This design was run with a modified .lib file in place of the original IHP SG13G2 PDK's. Gate delays, capacitances and power were changed (see the excerpt below), so these are not the results of the original IHP SG13G2. The PDK's .lef, .gds and wire RC files are unchanged.

**config.mk**
```make
export PLATFORM = ihp-sg13g2
export DESIGN_NAME = prbs_pattern_gen
export DESIGN_NICKNAME = d
export VERILOG_FILES = /design/src/rtl/prbs_pattern_gen.sv
export SDC_FILE = /design/constraint.sdc
export NUM_CORES = 1
export LEC_CHECK = 0
export BUFFER_PORTS_ARGS = -buffer_cell sg13g2_buf_1
export CAP_MARGIN = 30
export CORE_MARGIN = 17
export CORE_UTILIZATION = 40
export CTS_BUF_LIST = sg13g2_buf_8
export DETAILED_ROUTE_END_ITERATION = 16
export LIB_FILES = /design/modified/sg13g2_stdcell_typ_1p20V_25C.lib
export MAX_ROUTING_LAYER = Metal4
export SLEW_MARGIN = 20
export SYNTH_ARGS = -nofsm -noshare
export SYNTH_HDL_FRONTEND = slang
export SYNTH_SLANG_ARGS = --single-unit
```
**constraint.sdc**
```tcl
create_clock -name CLK -period 2.2 [get_ports CLK]
set_input_delay 0.44 -clock CLK [delete_from_list [all_inputs] [get_ports CLK]]
set_output_delay 0.44 -clock CLK [all_outputs]
set_load 0.005 [all_outputs]
```
**src/rtl/prbs_pattern_gen.sv**
```systemverilog
// -----------------------------------------------------------------------------
// prbs_pattern_gen
//   Byte-stream source for the PRBS link. When enabled it first emits the
//   32-bit sync word PATTERN n times (MSB byte first), then free-running
//   PRBS-15 bytes (x^15 + x^14 + 1, eight bit-steps per clock).
//   Dropping en aborts back to IDLE and reloads the LFSR, so every run is
//   reproducible from the first sync byte.
//
// Ports
//   CLK           in   1  clock, rising edge
//   RSTn          in   1  asynchronous active-low reset
//   en            in   1  1 = run, 0 = abort / stay idle
//   n             in   8  sync-word repeat count, sampled on start
//   out           out  8  data byte (registered)
//   valid         out  1  out carries a generated byte
//   pattern_done  out  1  pulse coincident with the last sync byte
//   busy          out  1  generator is running (registered with valid)
// -----------------------------------------------------------------------------
module prbs_pattern_gen #(
  parameter logic [31:0] PATTERN = 32'hAABBCCDD,
  parameter logic [14:0] SEED    = 15'h7FFF
) (
  input  logic       CLK,
  input  logic       RSTn,
  input  logic       en,
  input  logic [7:0] n,
  output logic [7:0] out,
  output logic       valid,
  output logic       pattern_done,
  output logic       busy
);

  // An all-zero LFSR locks up; refuse to build with it.
  if (SEED == 15'd0) begin : g_seed_chk
    $error("prbs_pattern_gen: SEED must be non-zero");
  end

  typedef enum logic [1:0] {
    S_IDLE = 2'd0,
    S_PAT  = 2'd1,
    S_PRBS = 2'd2
  } state_t;

  state_t      r_state;
  state_t      w_state_nxt;
  logic [14:0] r_lfsr;
  logic [14:0] w_lfsr_nxt;
  logic [1:0]  r_byte_idx;
  logic [1:0]  w_byte_idx_nxt;
  logic [7:0]  r_rep_cnt;
  logic [7:0]  w_rep_cnt_nxt;
  logic [7:0]  r_n_q;
  logic [7:0]  w_n_q_nxt;
  logic [7:0]  r_out;
  logic [7:0]  w_out_nxt;
  logic        r_valid;
  logic        w_valid_nxt;
  logic        r_done;
  logic        w_done_nxt;
  logic        r_busy;
  logic [22:0] w_prbs;      // {next PRBS byte, LFSR state after 8 steps}
  logic        w_last_pat;

  // Eight serial LFSR steps unrolled into one clock. The first feedback bit
  // lands in bit 7 of the byte, the eighth in bit 0.
  function automatic logic [22:0] prbs_step8(input logic [14:0] s_in);
    logic [14:0] s;
    logic [7:0]  b;
    logic        fb;
    s = s_in;
    b = 8'h00;
    for (int i = 0; i < 8; i++) begin
      fb       = s[14] ^ s[13];
      b[7 - i] = fb;
      s        = {s[13:0], fb};
    end
    return {b, s};
  endfunction

  // Byte idx of the sync word, idx 0 being the most significant byte.
  function automatic logic [7:0] pat_byte(input logic [1:0] idx);
    logic [4:0] lsb;
    lsb = {~idx, 3'b000};
    return PATTERN[lsb +: 8];
  endfunction

  assign w_prbs     = prbs_step8(r_lfsr);
  assign w_last_pat = (r_byte_idx == 2'd3) && (r_rep_cnt == (r_n_q - 8'd1));

  // Next-state and next-output logic. The registered outputs show the byte
  // chosen on the edge, so the first byte appears on the edge that samples
  // en=1 in IDLE and the last sync byte leaves on the PAT->PRBS edge.
  always_comb begin
    w_state_nxt    = r_state;
    w_lfsr_nxt     = r_lfsr;
    w_byte_idx_nxt = r_byte_idx;
    w_rep_cnt_nxt  = r_rep_cnt;
    w_n_q_nxt      = r_n_q;
    w_out_nxt      = 8'h00;
    w_valid_nxt    = 1'b0;
    w_done_nxt     = 1'b0;

    if (!en) begin
      // Abort from any state: back to a clean start point.
      w_state_nxt    = S_IDLE;
      w_lfsr_nxt     = SEED;
      w_byte_idx_nxt = 2'd0;
      w_rep_cnt_nxt  = 8'd0;
    end else begin
      unique case (r_state)
        S_IDLE: begin
          w_n_q_nxt   = n;
          w_valid_nxt = 1'b1;
          if (n != 8'd0) begin
            w_out_nxt      = pat_byte(2'd0);
            w_byte_idx_nxt = 2'd1;
            w_rep_cnt_nxt  = 8'd0;
            w_state_nxt    = S_PAT;
          end else begin
            w_out_nxt   = w_prbs[22:15];
            w_lfsr_nxt  = w_prbs[14:0];
            w_state_nxt = S_PRBS;
          end
        end
        S_PAT: begin
          w_valid_nxt    = 1'b1;
          w_out_nxt      = pat_byte(r_byte_idx);
          w_byte_idx_nxt = r_byte_idx + 2'd1;
          if (r_byte_idx == 2'd3) begin
            w_rep_cnt_nxt = r_rep_cnt + 8'd1;
          end
          if (w_last_pat) begin
            w_done_nxt  = 1'b1;
            w_state_nxt = S_PRBS;
          end
        end
        S_PRBS: begin
          w_valid_nxt = 1'b1;
          w_out_nxt   = w_prbs[22:15];
          w_lfsr_nxt  = w_prbs[14:0];
        end
        default: begin
          w_state_nxt = S_IDLE;
        end
      endcase
    end
  end

  always_ff @(posedge CLK or negedge RSTn) begin
    if (!RSTn) begin
      r_state <= S_IDLE;
    end else begin
      r_state <= w_state_nxt;
    end
  end

  always_ff @(posedge CLK or negedge RSTn) begin
    if (!RSTn) begin
      r_lfsr     <= SEED;
      r_byte_idx <= 2'd0;
      r_rep_cnt  <= 8'd0;
      r_n_q      <= 8'd0;
      r_out      <= 8'h00;
      r_valid    <= 1'b0;
      r_done     <= 1'b0;
      r_busy     <= 1'b0;
    end else begin
      r_lfsr     <= w_lfsr_nxt;
      r_byte_idx <= w_byte_idx_nxt;
      r_rep_cnt  <= w_rep_cnt_nxt;
      r_n_q      <= w_n_q_nxt;
      r_out      <= w_out_nxt;
      r_valid    <= w_valid_nxt;
      r_done     <= w_done_nxt;
      r_busy     <= (w_state_nxt != S_IDLE);
    end
  end

  assign out          = r_out;
  assign valid        = r_valid;
  assign pattern_done = r_done;
  assign busy         = r_busy;

endmodule
```
**ihp-sg13g2_excerpts/config.mk**
```make
# Excerpt of ihp-sg13g2/config.mk
# The design's config.mk overrides what is set with ?=.
export DONT_USE_CELLS += \
sg13g2_lgcp_1 \
sg13g2_sighold \
sg13g2_slgcp_1 \
sg13g2_dfrbp_2
export IO_PLACER_V ?= Metal2
export IO_PLACER_H ?= Metal3
export CORE_MARGIN ?= 17.5
export PLACE_DENSITY ?= 0.65
export MIN_ROUTING_LAYER    ?= Metal2
export MAX_ROUTING_LAYER    ?= Metal5
```
**ihp-sg13g2_excerpts/tech.lef**
```lef
# Excerpt of ihp-sg13g2/lef/sg13g2_tech.lef
LAYER Metal2
  TYPE ROUTING ;
  DIRECTION VERTICAL ;
  PITCH 0.48 ;
  WIDTH 0.20 ;
END Metal2
LAYER Metal3
  TYPE ROUTING ;
  DIRECTION HORIZONTAL ;
  PITCH 0.42 ;
  WIDTH 0.20 ;
END Metal3
LAYER Metal4
  TYPE ROUTING ;
  DIRECTION VERTICAL ;
  PITCH 0.48 ;
  WIDTH 0.20 ;
END Metal4
LAYER Metal5
  TYPE ROUTING ;
  DIRECTION HORIZONTAL ;
  PITCH 0.42 ;
  WIDTH 0.20 ;
END Metal5
# Excerpt of ihp-sg13g2/lef/sg13g2_stdcell.lef
SITE CoreSite
  CLASS CORE ;
  SIZE 0.48 BY 3.78 ;
END CoreSite
```
**ihp-sg13g2_excerpts/setRC.tcl**
```tcl
# Excerpt of ihp-sg13g2/setRC.tcl
# Resistance in kohm and capacitance in pF, per um of wire. Final timing uses extracted values instead.
set_layer_rc -layer Metal2 -resistance 2.53519E-03 -capacitance 1.69121E-04
set_layer_rc -layer Metal3 -resistance 1.54329E-03 -capacitance 1.82832E-04
set_layer_rc -layer Metal4 -resistance 6.31424E-04 -capacitance 1.66454E-04
set_layer_rc -layer Metal5 -resistance 6.84051E-04 -capacitance 8.57431E-05
set_wire_rc -signal -resistance 2.07259E-03 -capacitance 1.73072E-04
set_wire_rc -clock -resistance 2.48603E-03 -capacitance 1.44812E-04
```
**ihp-sg13g2_excerpts/modified/cells.lib**
```liberty
/* modified .lib (not the original values) */
/* An excerpt, not the whole library; the values are the modified ones that the flow read. Cells:
   for some kinds of gate, the type with the most instances after synthesis of the first run. It
   also covers part of the worst setup path after layout of the first run. Delay tables are given
   for some arcs of that path, cut to the rows and columns near its slews and loads. Further tables
   are examples, with their first few index points only. Other cells, attributes and tables are
   omitted. */
/* /design/modified/sg13g2_stdcell_typ_1p20V_25C.lib (modified) */
library (sg13g2_stdcell_typ_1p20V_25C) {
  delay_model : table_lookup;
  capacitive_load_unit (1,pf);
  leakage_power_unit : "1pW";
  time_unit : "1ns";
  voltage_unit : "1V";
  nom_voltage : 1.2;
  power_lut_template (POWER_7x7ds1) {
    variable_1 : input_transition_time;
    variable_2 : total_output_net_capacitance;
  }
  lu_table_template (TIMING_DELAY_7x7ds1) {
    variable_1 : input_net_transition;
    variable_2 : total_output_net_capacitance;
  }
  power_lut_template (passive_POWER_7x1ds1) {
    variable_1 : input_transition_time;
  }
  cell (sg13g2_a21oi_2) {
    area : 14.5152;
    pin (Y) {
      direction : "output";
      function : "!((A1*A2)+B1)";
      timing () {
        related_pin : "A2";
        timing_sense : negative_unate;
        timing_type : combinational;
        cell_fall (TIMING_DELAY_7x7ds1) {
          index_1 ("0.174, 0.3294");
          index_2 ("0.001, 0.0468");
          values ( \
            "0.106563, 0.255323", \
            "0.136887, 0.32087" \
          );
        }
      }
    }
    pin (A1) {
      direction : "input";
      capacitance : 0.00482482;
    }
    pin (A2) {
      direction : "input";
      capacitance : 0.00504663;
    }
    pin (B1) {
      direction : "input";
      capacitance : 0.00468129;
    }
  }
  cell (sg13g2_a22oi_1) {
    area : 10.8486;
    cell_leakage_power : 126.367;
    pin (Y) {
      direction : "output";
      function : "!((A1*A2)+(B1*B2))";
    }
    pin (A1) {
      direction : "input";
      capacitance : 0.002576;
    }
    pin (A2) {
      direction : "input";
      capacitance : 0.00256942;
    }
    pin (B1) {
      direction : "input";
      capacitance : 0.00252143;
    }
    pin (B2) {
      direction : "input";
      capacitance : 0.00250277;
    }
  }
  cell (sg13g2_and2_2) {
    area : 10.8864;
    cell_leakage_power : 164.05;
    pin (X) {
      direction : "output";
      function : "(A*B)";
      timing () {
        related_pin : "A";
        timing_sense : positive_unate;
        timing_type : combinational;
        cell_rise (TIMING_DELAY_7x7ds1) {
          index_1 ("0.0186, 0.0966");
          index_2 ("0.001, 0.0468");
          values ( \
            "0.155953, 0.303823", \
            "0.22504, 0.374509" \
          );
        }
      }
    }
    pin (A) {
      direction : "input";
      capacitance : 0.00248787;
    }
    pin (B) {
      direction : "input";
      capacitance : 0.00250216;
    }
  }
  cell (sg13g2_buf_1) {
    area : 7.2576;
    pin (X) {
      direction : "output";
      function : "A";
      timing () {
        related_pin : "A";
        timing_sense : positive_unate;
        timing_type : combinational;
        cell_fall (TIMING_DELAY_7x7ds1) {
          index_1 ("0.0186, 0.0966");
          index_2 ("0.001, 0.0234, 0.039");
          values ( \
            "0.092222, 0.188809, 0.249855", \
            "0.149592, 0.248738, 0.309899" \
          );
        }
      }
    }
    pin (A) {
      direction : "input";
      capacitance : 0.00233129;
    }
  }
  cell (sg13g2_buf_2) {
    area : 9.072;
    cell_leakage_power : 98.0343;
    pin (X) {
      direction : "output";
      function : "A";
    }
    pin (A) {
      direction : "input";
      capacitance : 0.00269784;
    }
  }
  cell (sg13g2_dfrbpq_1) {
    area : 48.9888;
    cell_leakage_power : 260.363;
    pin (Q) {
      direction : "output";
      function : "IQ";
      timing () {
        related_pin : "CLK";
        timing_sense : non_unate;
        timing_type : rising_edge;
        cell_rise (TIMING_DELAY_7x7ds1) {
          index_1 ("0.0186, 0.0966, 0.174");
          index_2 ("0.001, 0.0234, 0.039");
          values ( \
            "0.178196, 0.252574, 0.301954", \
            "0.221027, 0.29606, 0.345573", \
            "0.250289, 0.325185, 0.374685" \
          );
        }
      }
    }
    pin (CLK) {
      direction : "input";
      capacitance : 0.00265889;
      internal_power () {
        rise_power (passive_POWER_7x1ds1) {
          index_1 ("0.0186, 0.0966, 0.174");
          values ( \
            "0.0106049, 0.0102341, 0.0102594" \
          );
        }
      }
    }
    pin (D) {
      direction : "input";
      capacitance : 0.00136284;
    }
    pin (RESET_B) {
      direction : "input";
      capacitance : 0.00488319;
    }
    ff (IQ,IQN) {
      clear : "RESET_B'";
      clocked_on : "CLK";
      next_state : "D";
    }
  }
  cell (sg13g2_inv_1) {
    area : 5.4432;
    cell_leakage_power : 27.7214;
    pin (Y) {
      direction : "output";
      function : "!(A)";
      timing () {
        related_pin : "A";
        timing_sense : negative_unate;
        timing_type : combinational;
        cell_rise (TIMING_DELAY_7x7ds1) {
          index_1 ("0.0186, 0.0966");
          index_2 ("0.001, 0.0234, 0.039");
          values ( \
            "0.0213873, 0.0882928, 0.133262", \
            "0.0414267, 0.132474, 0.179236" \
          );
        }
      }
    }
    pin (A) {
      direction : "input";
      capacitance : 0.0029248;
    }
  }
  cell (sg13g2_mux2_1) {
    area : 18.144;
    cell_leakage_power : 150.267;
    pin (X) {
      direction : "output";
      function : "(!S*A0)+(S*A1)";
      timing () {
        related_pin : "A0";
        timing_sense : positive_unate;
        timing_type : combinational;
        cell_rise (TIMING_DELAY_7x7ds1) {
          index_1 ("0.0186, 0.0966, 0.174");
          index_2 ("0.001, 0.0234, 0.039");
          values ( \
            "0.0800954, 0.151691, 0.196694", \
            "0.1161, 0.188033, 0.233133", \
            "0.1406, 0.213439, 0.258684" \
          );
        }
      }
      internal_power () {
        related_pin : "S";
        rise_power (POWER_7x7ds1) {
          index_1 ("0.0186, 0.0966");
          index_2 ("0.001, 0.0234");
          values ( \
            "0.0084414, 0.00879535", \
            "0.00835645, 0.00869246" \
          );
        }
      }
    }
    pin (A0) {
      direction : "input";
      capacitance : 0.00311422;
    }
    pin (A1) {
      direction : "input";
      capacitance : 0.00323076;
    }
    pin (S) {
      direction : "input";
      capacitance : 0.00565635;
    }
  }
  cell (sg13g2_nand2_1) {
    area : 7.2576;
    cell_leakage_power : 76.3709;
    pin (Y) {
      direction : "output";
      function : "!(A*B)";
      timing () {
        related_pin : "A";
        timing_sense : negative_unate;
        timing_type : combinational;
        cell_rise (TIMING_DELAY_7x7ds1) {
          index_1 ("0.0186, 0.0966, 0.174");
          index_2 ("0.001, 0.0234, 0.039");
          values ( \
            "0.0263529, 0.100758, 0.150911", \
            "0.0506985, 0.150235, 0.202178", \
            "0.062848, 0.189437, 0.247583" \
          );
        }
      }
    }
    pin (A) {
      direction : "input";
      capacitance : 0.00251076;
    }
    pin (B) {
      direction : "input";
      capacitance : 0.00259096;
    }
  }
  cell (sg13g2_nor2_1) {
    area : 7.2576;
    cell_leakage_power : 43.9495;
    pin (Y) {
      direction : "output";
      function : "!(A+B)";
    }
    pin (A) {
      direction : "input";
      capacitance : 0.00297987;
    }
    pin (B) {
      direction : "input";
      capacitance : 0.00286068;
    }
  }
  cell (sg13g2_nor4_2) {
    area : 21.7728;
    pin (Y) {
      direction : "output";
      function : "!(A+B+C+D)";
      timing () {
        related_pin : "A";
        timing_sense : negative_unate;
        timing_type : combinational;
        cell_rise (TIMING_DELAY_7x7ds1) {
          index_1 ("0.0186, 0.0966");
          index_2 ("0.001, 0.0468");
          values ( \
            "0.136781, 0.47492", \
            "0.168092, 0.506908" \
          );
        }
      }
    }
    pin (A) {
      direction : "input";
      capacitance : 0.0056437;
    }
    pin (B) {
      direction : "input";
      capacitance : 0.00560282;
    }
    pin (C) {
      direction : "input";
      capacitance : 0.00555862;
    }
    pin (D) {
      direction : "input";
      capacitance : 0.00542329;
    }
  }
  cell (sg13g2_o21ai_1) {
    area : 9.072;
    cell_leakage_power : 111.443;
    pin (Y) {
      direction : "output";
      function : "!((A1+A2)*B1)";
      timing () {
        related_pin : "A2";
        timing_sense : negative_unate;
        timing_type : combinational;
        cell_rise (TIMING_DELAY_7x7ds1) {
          index_1 ("0.0966, 0.174, 0.3294, 0.6408");
          index_2 ("0.001, 0.0234");
          values ( \
            "0.0896553, 0.257032", \
            "0.110713, 0.292531", \
            "0.141093, 0.358522", \
            "0.18593, 0.463883" \
          );
        }
      }
      internal_power () {
        related_pin : "B1";
        rise_power (POWER_7x7ds1) {
          index_1 ("0.0186, 0.0966, 0.174");
          index_2 ("0.001, 0.0234, 0.039");
          values ( \
            "0.00236481, 0.00308194, 0.00307129", \
            "0.00215065, 0.00275236, 0.00280677", \
            "0.0023577, 0.00255036, 0.00274077" \
          );
        }
      }
    }
    pin (A1) {
      direction : "input";
      capacitance : 0.0030344;
    }
    pin (A2) {
      direction : "input";
      capacitance : 0.00300654;
    }
    pin (B1) {
      direction : "input";
      capacitance : 0.00288867;
    }
  }
  cell (sg13g2_or2_1) {
    area : 9.072;
    cell_leakage_power : 64.3412;
    pin (X) {
      direction : "output";
      function : "(A+B)";
      timing () {
        related_pin : "B";
        timing_sense : positive_unate;
        timing_type : combinational;
        cell_fall (TIMING_DELAY_7x7ds1) {
          index_1 ("0.0966, 0.174");
          index_2 ("0.001, 0.0234");
          values ( \
            "0.212359, 0.330518", \
            "0.253161, 0.374047" \
          );
        }
      }
    }
    pin (A) {
      direction : "input";
      capacitance : 0.00224656;
    }
    pin (B) {
      direction : "input";
      capacitance : 0.00209038;
    }
  }
  cell (sg13g2_xnor2_1) {
    area : 14.5152;
    cell_leakage_power : 159.709;
    pin (Y) {
      direction : "output";
      function : "!(A^B)";
      timing () {
        related_pin : "A";
        timing_sense : non_unate;
        timing_type : combinational;
        cell_rise (TIMING_DELAY_7x7ds1) {
          index_1 ("0.0186, 0.0966, 0.174");
          index_2 ("0.001, 0.0234");
          values ( \
            "0.083226, 0.285215", \
            "0.125365, 0.334432", \
            "0.151542, 0.376942" \
          );
        }
      }
    }
    pin (A) {
      direction : "input";
      capacitance : 0.00477852;
    }
    pin (B) {
      direction : "input";
      capacitance : 0.00432506;
    }
  }
}
```
# results with the modified .lib
* The excerpt's cells in the synthesized netlist of the first run *
cells by type
  cell type         number  area (um^2)
  dfrbpq_1          45      2204.5
  o21ai_1           20      181.4
  nand2_1           20      145.2
  nor2_1            17      123.4
  inv_1             17      92.5
  xnor2_1           12      174.2
  mux2_1            11      199.6
  a22oi_1           11      119.3
  nor4_2            4       87.1
  or2_1             4       36.3
  buf_2             3       27.2
  a21oi_2           2       29.0
  buf_1             2       14.5
  and2_2            1       10.9
  other types (15)  47      499.0
  total             216     3944.1

* Cell delays on the worst setup path of the routed design of the first run *
With extracted wires. A load is pins plus wire; the timer also models wire resistance, so a delay can differ from the table's value at that load.

launch
  path type = input to register
  input arrival = 0.4400 ns

arc by arc
  cell type  pins   transitions  input wire delay (ns)  input slew (ns)  load (pF)  cell delay (ns)
  buf_1      A->X   fall->fall   0.0000                 0.0000           0.0099     0.1165
  nor4_2     A->Y   fall->rise   0.0001                 0.0678           0.0134     0.2482
  a21oi_2    A2->Y  rise->fall   0.0002                 0.2091           0.0340     0.2260
  or2_1      B->X   fall->fall   0.0004                 0.1716           0.0063     0.2806
  buf_1      A->X   fall->fall   0.0000                 0.0724           0.0384     0.2885
  o21ai_1    A2->Y  fall->rise   0.0010                 0.2174           0.0042     0.1463

at the end point
  arrival time = 1.7481 ns
  data required time = 2.3768 ns
  path slack = 0.6287 ns

# results with the modified .lib
==> reports/qor.yml, run 1 <==
outcome:
  status: "finished, final reports clean"
sta:
  slew_headroom: 0.854
  setup_viol: 0
  min_period_ns: 1.57
  fin_worst_skew_ns: 0.00919
  rsz0062_at_grt: "no"
  drv_slew: 0
  final.period_utilization: 0.714
  drv_fanout: 0
  max_clock_freq_ghz: 0.636
  worst_pin_slew_ns: 0.366
  finalHoldWorstSlack_ns: 0.327
  hold_viol_final: 0
  setup_tns_ns: 0
die:
  core_area_mm2: 0.00934
  die_y_um: 133
  die-area_mm2: 0.0178
  die_x_um: 133
  taps: 0
  ios: 22
  rows: 25
  start_util: 0.422
setup_path:
  cp_num_buf_inv: 2
  rr_worst_depth: 6
  critPathMaxFanout: 8
  r2r_slack_ns: 0.64
  crit_path_top_delay_cell: "buf_1"
  critPathLaunchType: "primary input"
  timing.rr.end: "r_state[0]"
  cpLargestDelayFamily: "simple AND/OR/NAND/NOR gates"
  path_cells: "buf_1, nor4_2, a21oi_2, or2_1, buf_1, o21ai_1"
  max_stage_delay_ns: 0.29
  rr_startpoint: "r_n_q[2]"
  arrival_ns: 1.75
  crit_required_ns: 2.38
  path_class: "in -> reg"
  cpMostUsedCell: "buf_1"
  end_kind: "flip-flop"
logic_synthesis:
  synth.distinct_cells: 29
  yosysWarnings: 1
  netlist_area_mm2: 0.00394
  synth-seq-area-share: 0.559
  synth_nets: 227
  synth_flop_cell: "dfrbpq_1"
  synth.avg_cell_area_um2: 18.3
  synth-seq-cells: 45
  syn-instance-count: 216
cts:
  h-tree-depth: 3
  cts.clk_slew.worst_paths_ns: 0.05
  cts_resized: 0
  cts_root_buffer: "buf_8"
  cts_buffers: 9
  clockBufferDepth: 2
  cts_hold_buf: 0
  cts.sinks: 45
  postCtsSetupBuffers: 0
  insertion_delay_ns: 0.34
  tritoncts: "done"
place:
  port-buffer-count: 21
  globalplace.congestion: 0.533
  hpwl_um: 4650
min_path:
  hold_path.class: "reg -> reg"
  holdPathEnd: "r_lfsr[4]"
  hold_path_depth: 2
  min_from: "r_lfsr[4]"
global_routing:
  grt_overflow: 0
  antenna_found_initial: 0
  grt_pass1_wl_um: 10100
  grt_max_degree: 9
  grt.total_usage: 0.0719
  grt_pass1_vias: 1630
finish:
  nFillCells: 540
  drive_above_1_share: 0.0923
  syn_to_final_growth_pct: 11.9
  antenna_cells: 0
  nets: 270
drt:
  wl_metal3_um: 2750
  drtIter0Drc: 106
  drtAntennaViolNets: 0
  viasPerCell: 6.13
  drt-wirelength-per-cell_um: 23.2
  metal4_wirelength_um: 147
  drc: 0
  routed-via-count: 1595
  wl_metal2_um: 3130
  dr.pass1.iters: 4
  drt-total-wl_um: 6020
flow_run:
  drv_cap: 0
pwr:
  vdd_drop_max_v: 0.00198
  p_per_area_mw_per_mm2: 408
  power.leakage_nw: 206
## stage by stage
step                      worst slack, ns  cells  cell area [µm²]  power, mW  utilization
after floorplan                     0.706    216             3940       1.24            -
after global placement              0.293    248             4180       1.29        0.448
after detailed placement            0.278    248             4180       1.29        0.448
after CTS                           0.630    260             4410       1.81        0.472
after global routing                0.444    260             4410       1.86        0.472
final                               0.629    260             4410       1.80        0.472
## worst max path at each step
stage,start,end,slack [ns],cells after the start
after CTS,r_n_q[2],r_state[0],0.63,6
after global placement,n[2],r_lfsr[3],0.29,6
after floorplan,n[2],r_rep_cnt[7],0.71,7
after global routing,r_n_q[2],r_state[0],0.44,6
after detailed placement,n[2],r_lfsr[1],0.28,6
final,n[2],r_lfsr[5],0.63,6
## synthesized netlist by cell type, types with 2 or more instances
cell type / number / share of area
nor2b_1: 3 / 0.0069
nor4_1: 2 / 0.0055
nor3_1: 9 / 0.021
dfrbpq_1: 45 / 0.56
a21o_1: 2 / 0.0064
nand2_1: 20 / 0.037
nor4_2: 4 / 0.022
xor2_1: 7 / 0.026
nor2_2: 4 / 0.011
a22oi_1: 11 / 0.030
buf_1: 2 / 0.0037
or2_1: 4 / 0.0092
buf_2: 3 / 0.0069
o21ai_1: 20 / 0.046
inv_1: 17 / 0.023
mux2_1: 11 / 0.051
xnor2_1: 12 / 0.044
nand2b_1: 2 / 0.0046
a21oi_2: 2 / 0.0074
nand3_1: 7 / 0.016
a21oi_1: 5 / 0.012
nor2_1: 17 / 0.031
## layer usage
layer	share of wire	track usage	vias up
Metal1	-	-	861
Metal2	0.52	0.129	711
Metal3	0.46	0.0830	23
Metal4	0.024	0	0
Metal5	0	-	-
## cell type report
class                      count  area (µm²)  area share
clock inverter                 3        16.3     0.00370
timing repair buffer          38         296      0.0670
clock buffer                   9         212      0.0481
inverter                      18        99.8      0.0226
sequential                    45        2200       0.500
multi-input combinational    147        1580       0.359
## layout by cell type, fill, tap and decap left out
cell / n
a21o_1: 2
nand3_1: 7
or2_1: 4
a22oi_1: 11
buf_1: 35
nor4_2: 4
inv_1: 20
a221oi_1: 1
nand3b_1: 1
a21oi_2: 2
or3_1: 1
nor2b_1: 3
nor2_2: 4
and2_2: 1
mux2_1: 11
and2_1: 1
buf_8: 10
xnor2_1: 12
a21oi_1: 5
buf_2: 2
nor2_1: 17
nand2_1: 20
inv_2: 1
xor2_1: 7
nor3_1: 9
nand2b_1: 2
dfrbpq_1: 45
nor4_1: 2
o21ai_1: 20
## state kept, by name, indices dropped and copies added, names as in the netlist
register,count
r_state,2
r_lfsr,15
r_byte_idx,2
pattern_done,1
out,8
r_rep_cnt,8
r_n_q,8
busy,1
## cell families (layout without fill, tap and decap cells)
logic type	after synthesis	count (layout)	synth area share
AOI/OAI and AO/OA	41	41	0.105
xor gates and xnor gates	19	19	0.0699
buffers and inverters	24	68	0.0396
DFF	45	45	0.559
muxes	11	11	0.0506
and+or+nand+nor	76	76	0.176
## where the power goes
part | internal, mW | switching [mW]
clock network | 0.327 | 0.199
logic | 0.0650 | 0.0636
registers | 1.11 | 0.0373
total | 1.50 | 0.300
## tightest hold or removal path, delay by kind of cell, from the launching register on
family	cells	cell delay, ns
flops	1	0.21
simple gates	2	0.09
Power figures use the tool's default switching activity.
==> run 2: changes to the inputs <==
- clock period: 2.2 -> 1.6 ns (I/O delays scaled with it)
# results with the modified .lib
==> reports/qor.yml, run 2 (synthesis results as in run 1) <==
drt:
  drc: 0
  drt-total-wl_um: 6330
  drt-wirelength-per-cell_um: 23.0
  viasPerCell: 5.98
  routed-via-count: 1645
  dr.pass1.iters: 5
  drtAntennaViolNets: 0
  drtIter0Drc: 99
min_path:
  hold_path.class: "in -> reg"
place:
  hpwl_um: 5020
  dp_slack_ns: -0.126
  port-buffer-count: 21
  globalplace.congestion: 0.533
sta:
  drv_slew: 0
  worst_pin_slew_ns: 0.345
  setup_tns_ns: 0
  max_clock_freq_ghz: 0.677
  slew_headroom: 0.862
  worst_slack_ns: 0.122
  drv_fanout: 0
  setup_viol: 0
  final.period_utilization: 0.924
  hold_viol_final: 0
  finalHoldWorstSlack_ns: 0.284
  min_period_ns: 1.48
  fin_worst_skew_ns: 0.00446
die:
  taps: 0
  die_y_um: 133
  start_util: 0.422
  die-area_mm2: 0.0178
  core_area_mm2: 0.00934
  rows: 25
  die_x_um: 133
  ios: 22
finish:
  layout_commonest_cell: "dfrbpq_1"
  layout_common_cells: "dfrbpq_1, buf_1, inv_1, nand2_1, o21ai_1"
  fin_util: 0.492
  nets: 285
  syn_to_final_growth_pct: 16.6
  top_register: "r_lfsr"
  largest_register_ffs: 15
  drive_above_1_share: 0.120
  antenna_cells: 0
pwr:
  seqPwrFrac: 0.629
  p_switching_mw: 0.414
  vdd_drop_max_v: 0.00385
  clkPwrFrac: 0.288
  finalPower_mw: 2.49
  p_per_area_mw_per_mm2: 542
  swShare: 0.166
  combPwrFrac: 0.084
  power.leakage_nw: 198
  p_int_mw: 2.08
cts:
  cts.clk_slew.worst_paths_ns: 0.05
  clockBufferDepth: 2
  insertion_delay_ns: 0.34
  cts_root_buffer: "buf_8"
  cts_buffers: 9
  tritoncts: "done"
  cts_hold_buf: 0
  cts.sinks: 45
  h-tree-depth: 3
global_routing:
  grt_overflow: 0
  grt.total_usage: 0.0735
  grt_pass1_wl_um: 10400
  grt_pass1_vias: 1772
  antenna_found_initial: 0
  grt_max_degree: 9
setup_path:
  rr_worst_depth: 6
  arrival_ns: 1.69
  rr_startpoint: "r_n_q[3]"
  r2r_slack_ns: 0.12
  timing.rr.end: "r_state[0]"
  crit_required_ns: 1.81
  worstSetupStartpoint: "r_n_q[3]"
  critPathLaunchType: "flip-flop"
  end_kind: "flip-flop"
  crit_end: "r_state[0]"
  critPathMaxFanout: 4
  path_class: "reg -> reg"
outcome:
  status: "finished, final reports clean"
flow_run:
  drv_cap: 0
-- run 2: routing by layer --
| layer | track usage | wire length [µm] | up-vias |
|---|---|---|---|
| Metal5 | - | 0 | - |
| Metal4 | 0 | 107 | 0 |
| Metal3 | 0.0838 | 2790 | 27 |
| Metal2 | 0.134 | 3440 | 728 |
| Metal1 | - | - | 890 |
-- run 2: what timing repair did --
action | CTS | global route
setup buffers | 0 | 3
setup endpoints to repair | 0 | 2
resized for setup | 0 | 1
-- run 2: worst min-delay path by stage --
stage | startpoint | slack (ns) | endpoint | cells past startpoint
CTS | n[4] | 0.27 | r_n_q[4] | 2
detailed placement | r_lfsr[5] | 0.31 | r_lfsr[5] | 2
finish | n[4] | 0.28 | r_n_q[4] | 2
global route | n[4] | 0.29 | r_n_q[4] | 2
floorplan | r_lfsr[1] | 0.29 | r_lfsr[1] | 2
global placement | r_lfsr[3] | 0.31 | r_lfsr[3] | 2
-- run 2: area by class of cell --
class	instances	area, µm²
Multi-Input combinational cell	147	1590
Inverter	18	99.8
Clock inverter	3	16.3
Clock buffer	9	212
Timing Repair Buffer	53	477
Fill cell	545	4750
Sequential cell	45	2200
-- run 2: per-stage QoR --
step           instance area [µm²]  std cells
3_5_place_dp                  4340        260
2_1_floorplan                 3940        216
6_report                      4600        275
3_3_place_gp                  4340        260
4_1_cts                       4570        272
5_1_grt                       4600        275
-- run 2: power groups by stage --
stage          Clock (mW)  Sequential, mW  Combinational (mW)
3_5_place_dp            0            1.59               0.203
4_1_cts             0.731            1.57               0.205
6_report            0.717            1.57               0.209
5_1_grt             0.781            1.57               0.232
2_1_floorplan           0            1.58               0.121
3_3_place_gp            0            1.59               0.200
-- run 2: worst max-delay path, stage by stage (launching register included) --
cell      delay (ns)
dfrbpq_1        0.29
xor2_1          0.27
buf_1           0.22
a21oi_2         0.08
a221oi_1        0.20
o21ai_1         0.13
a21o_1          0.17
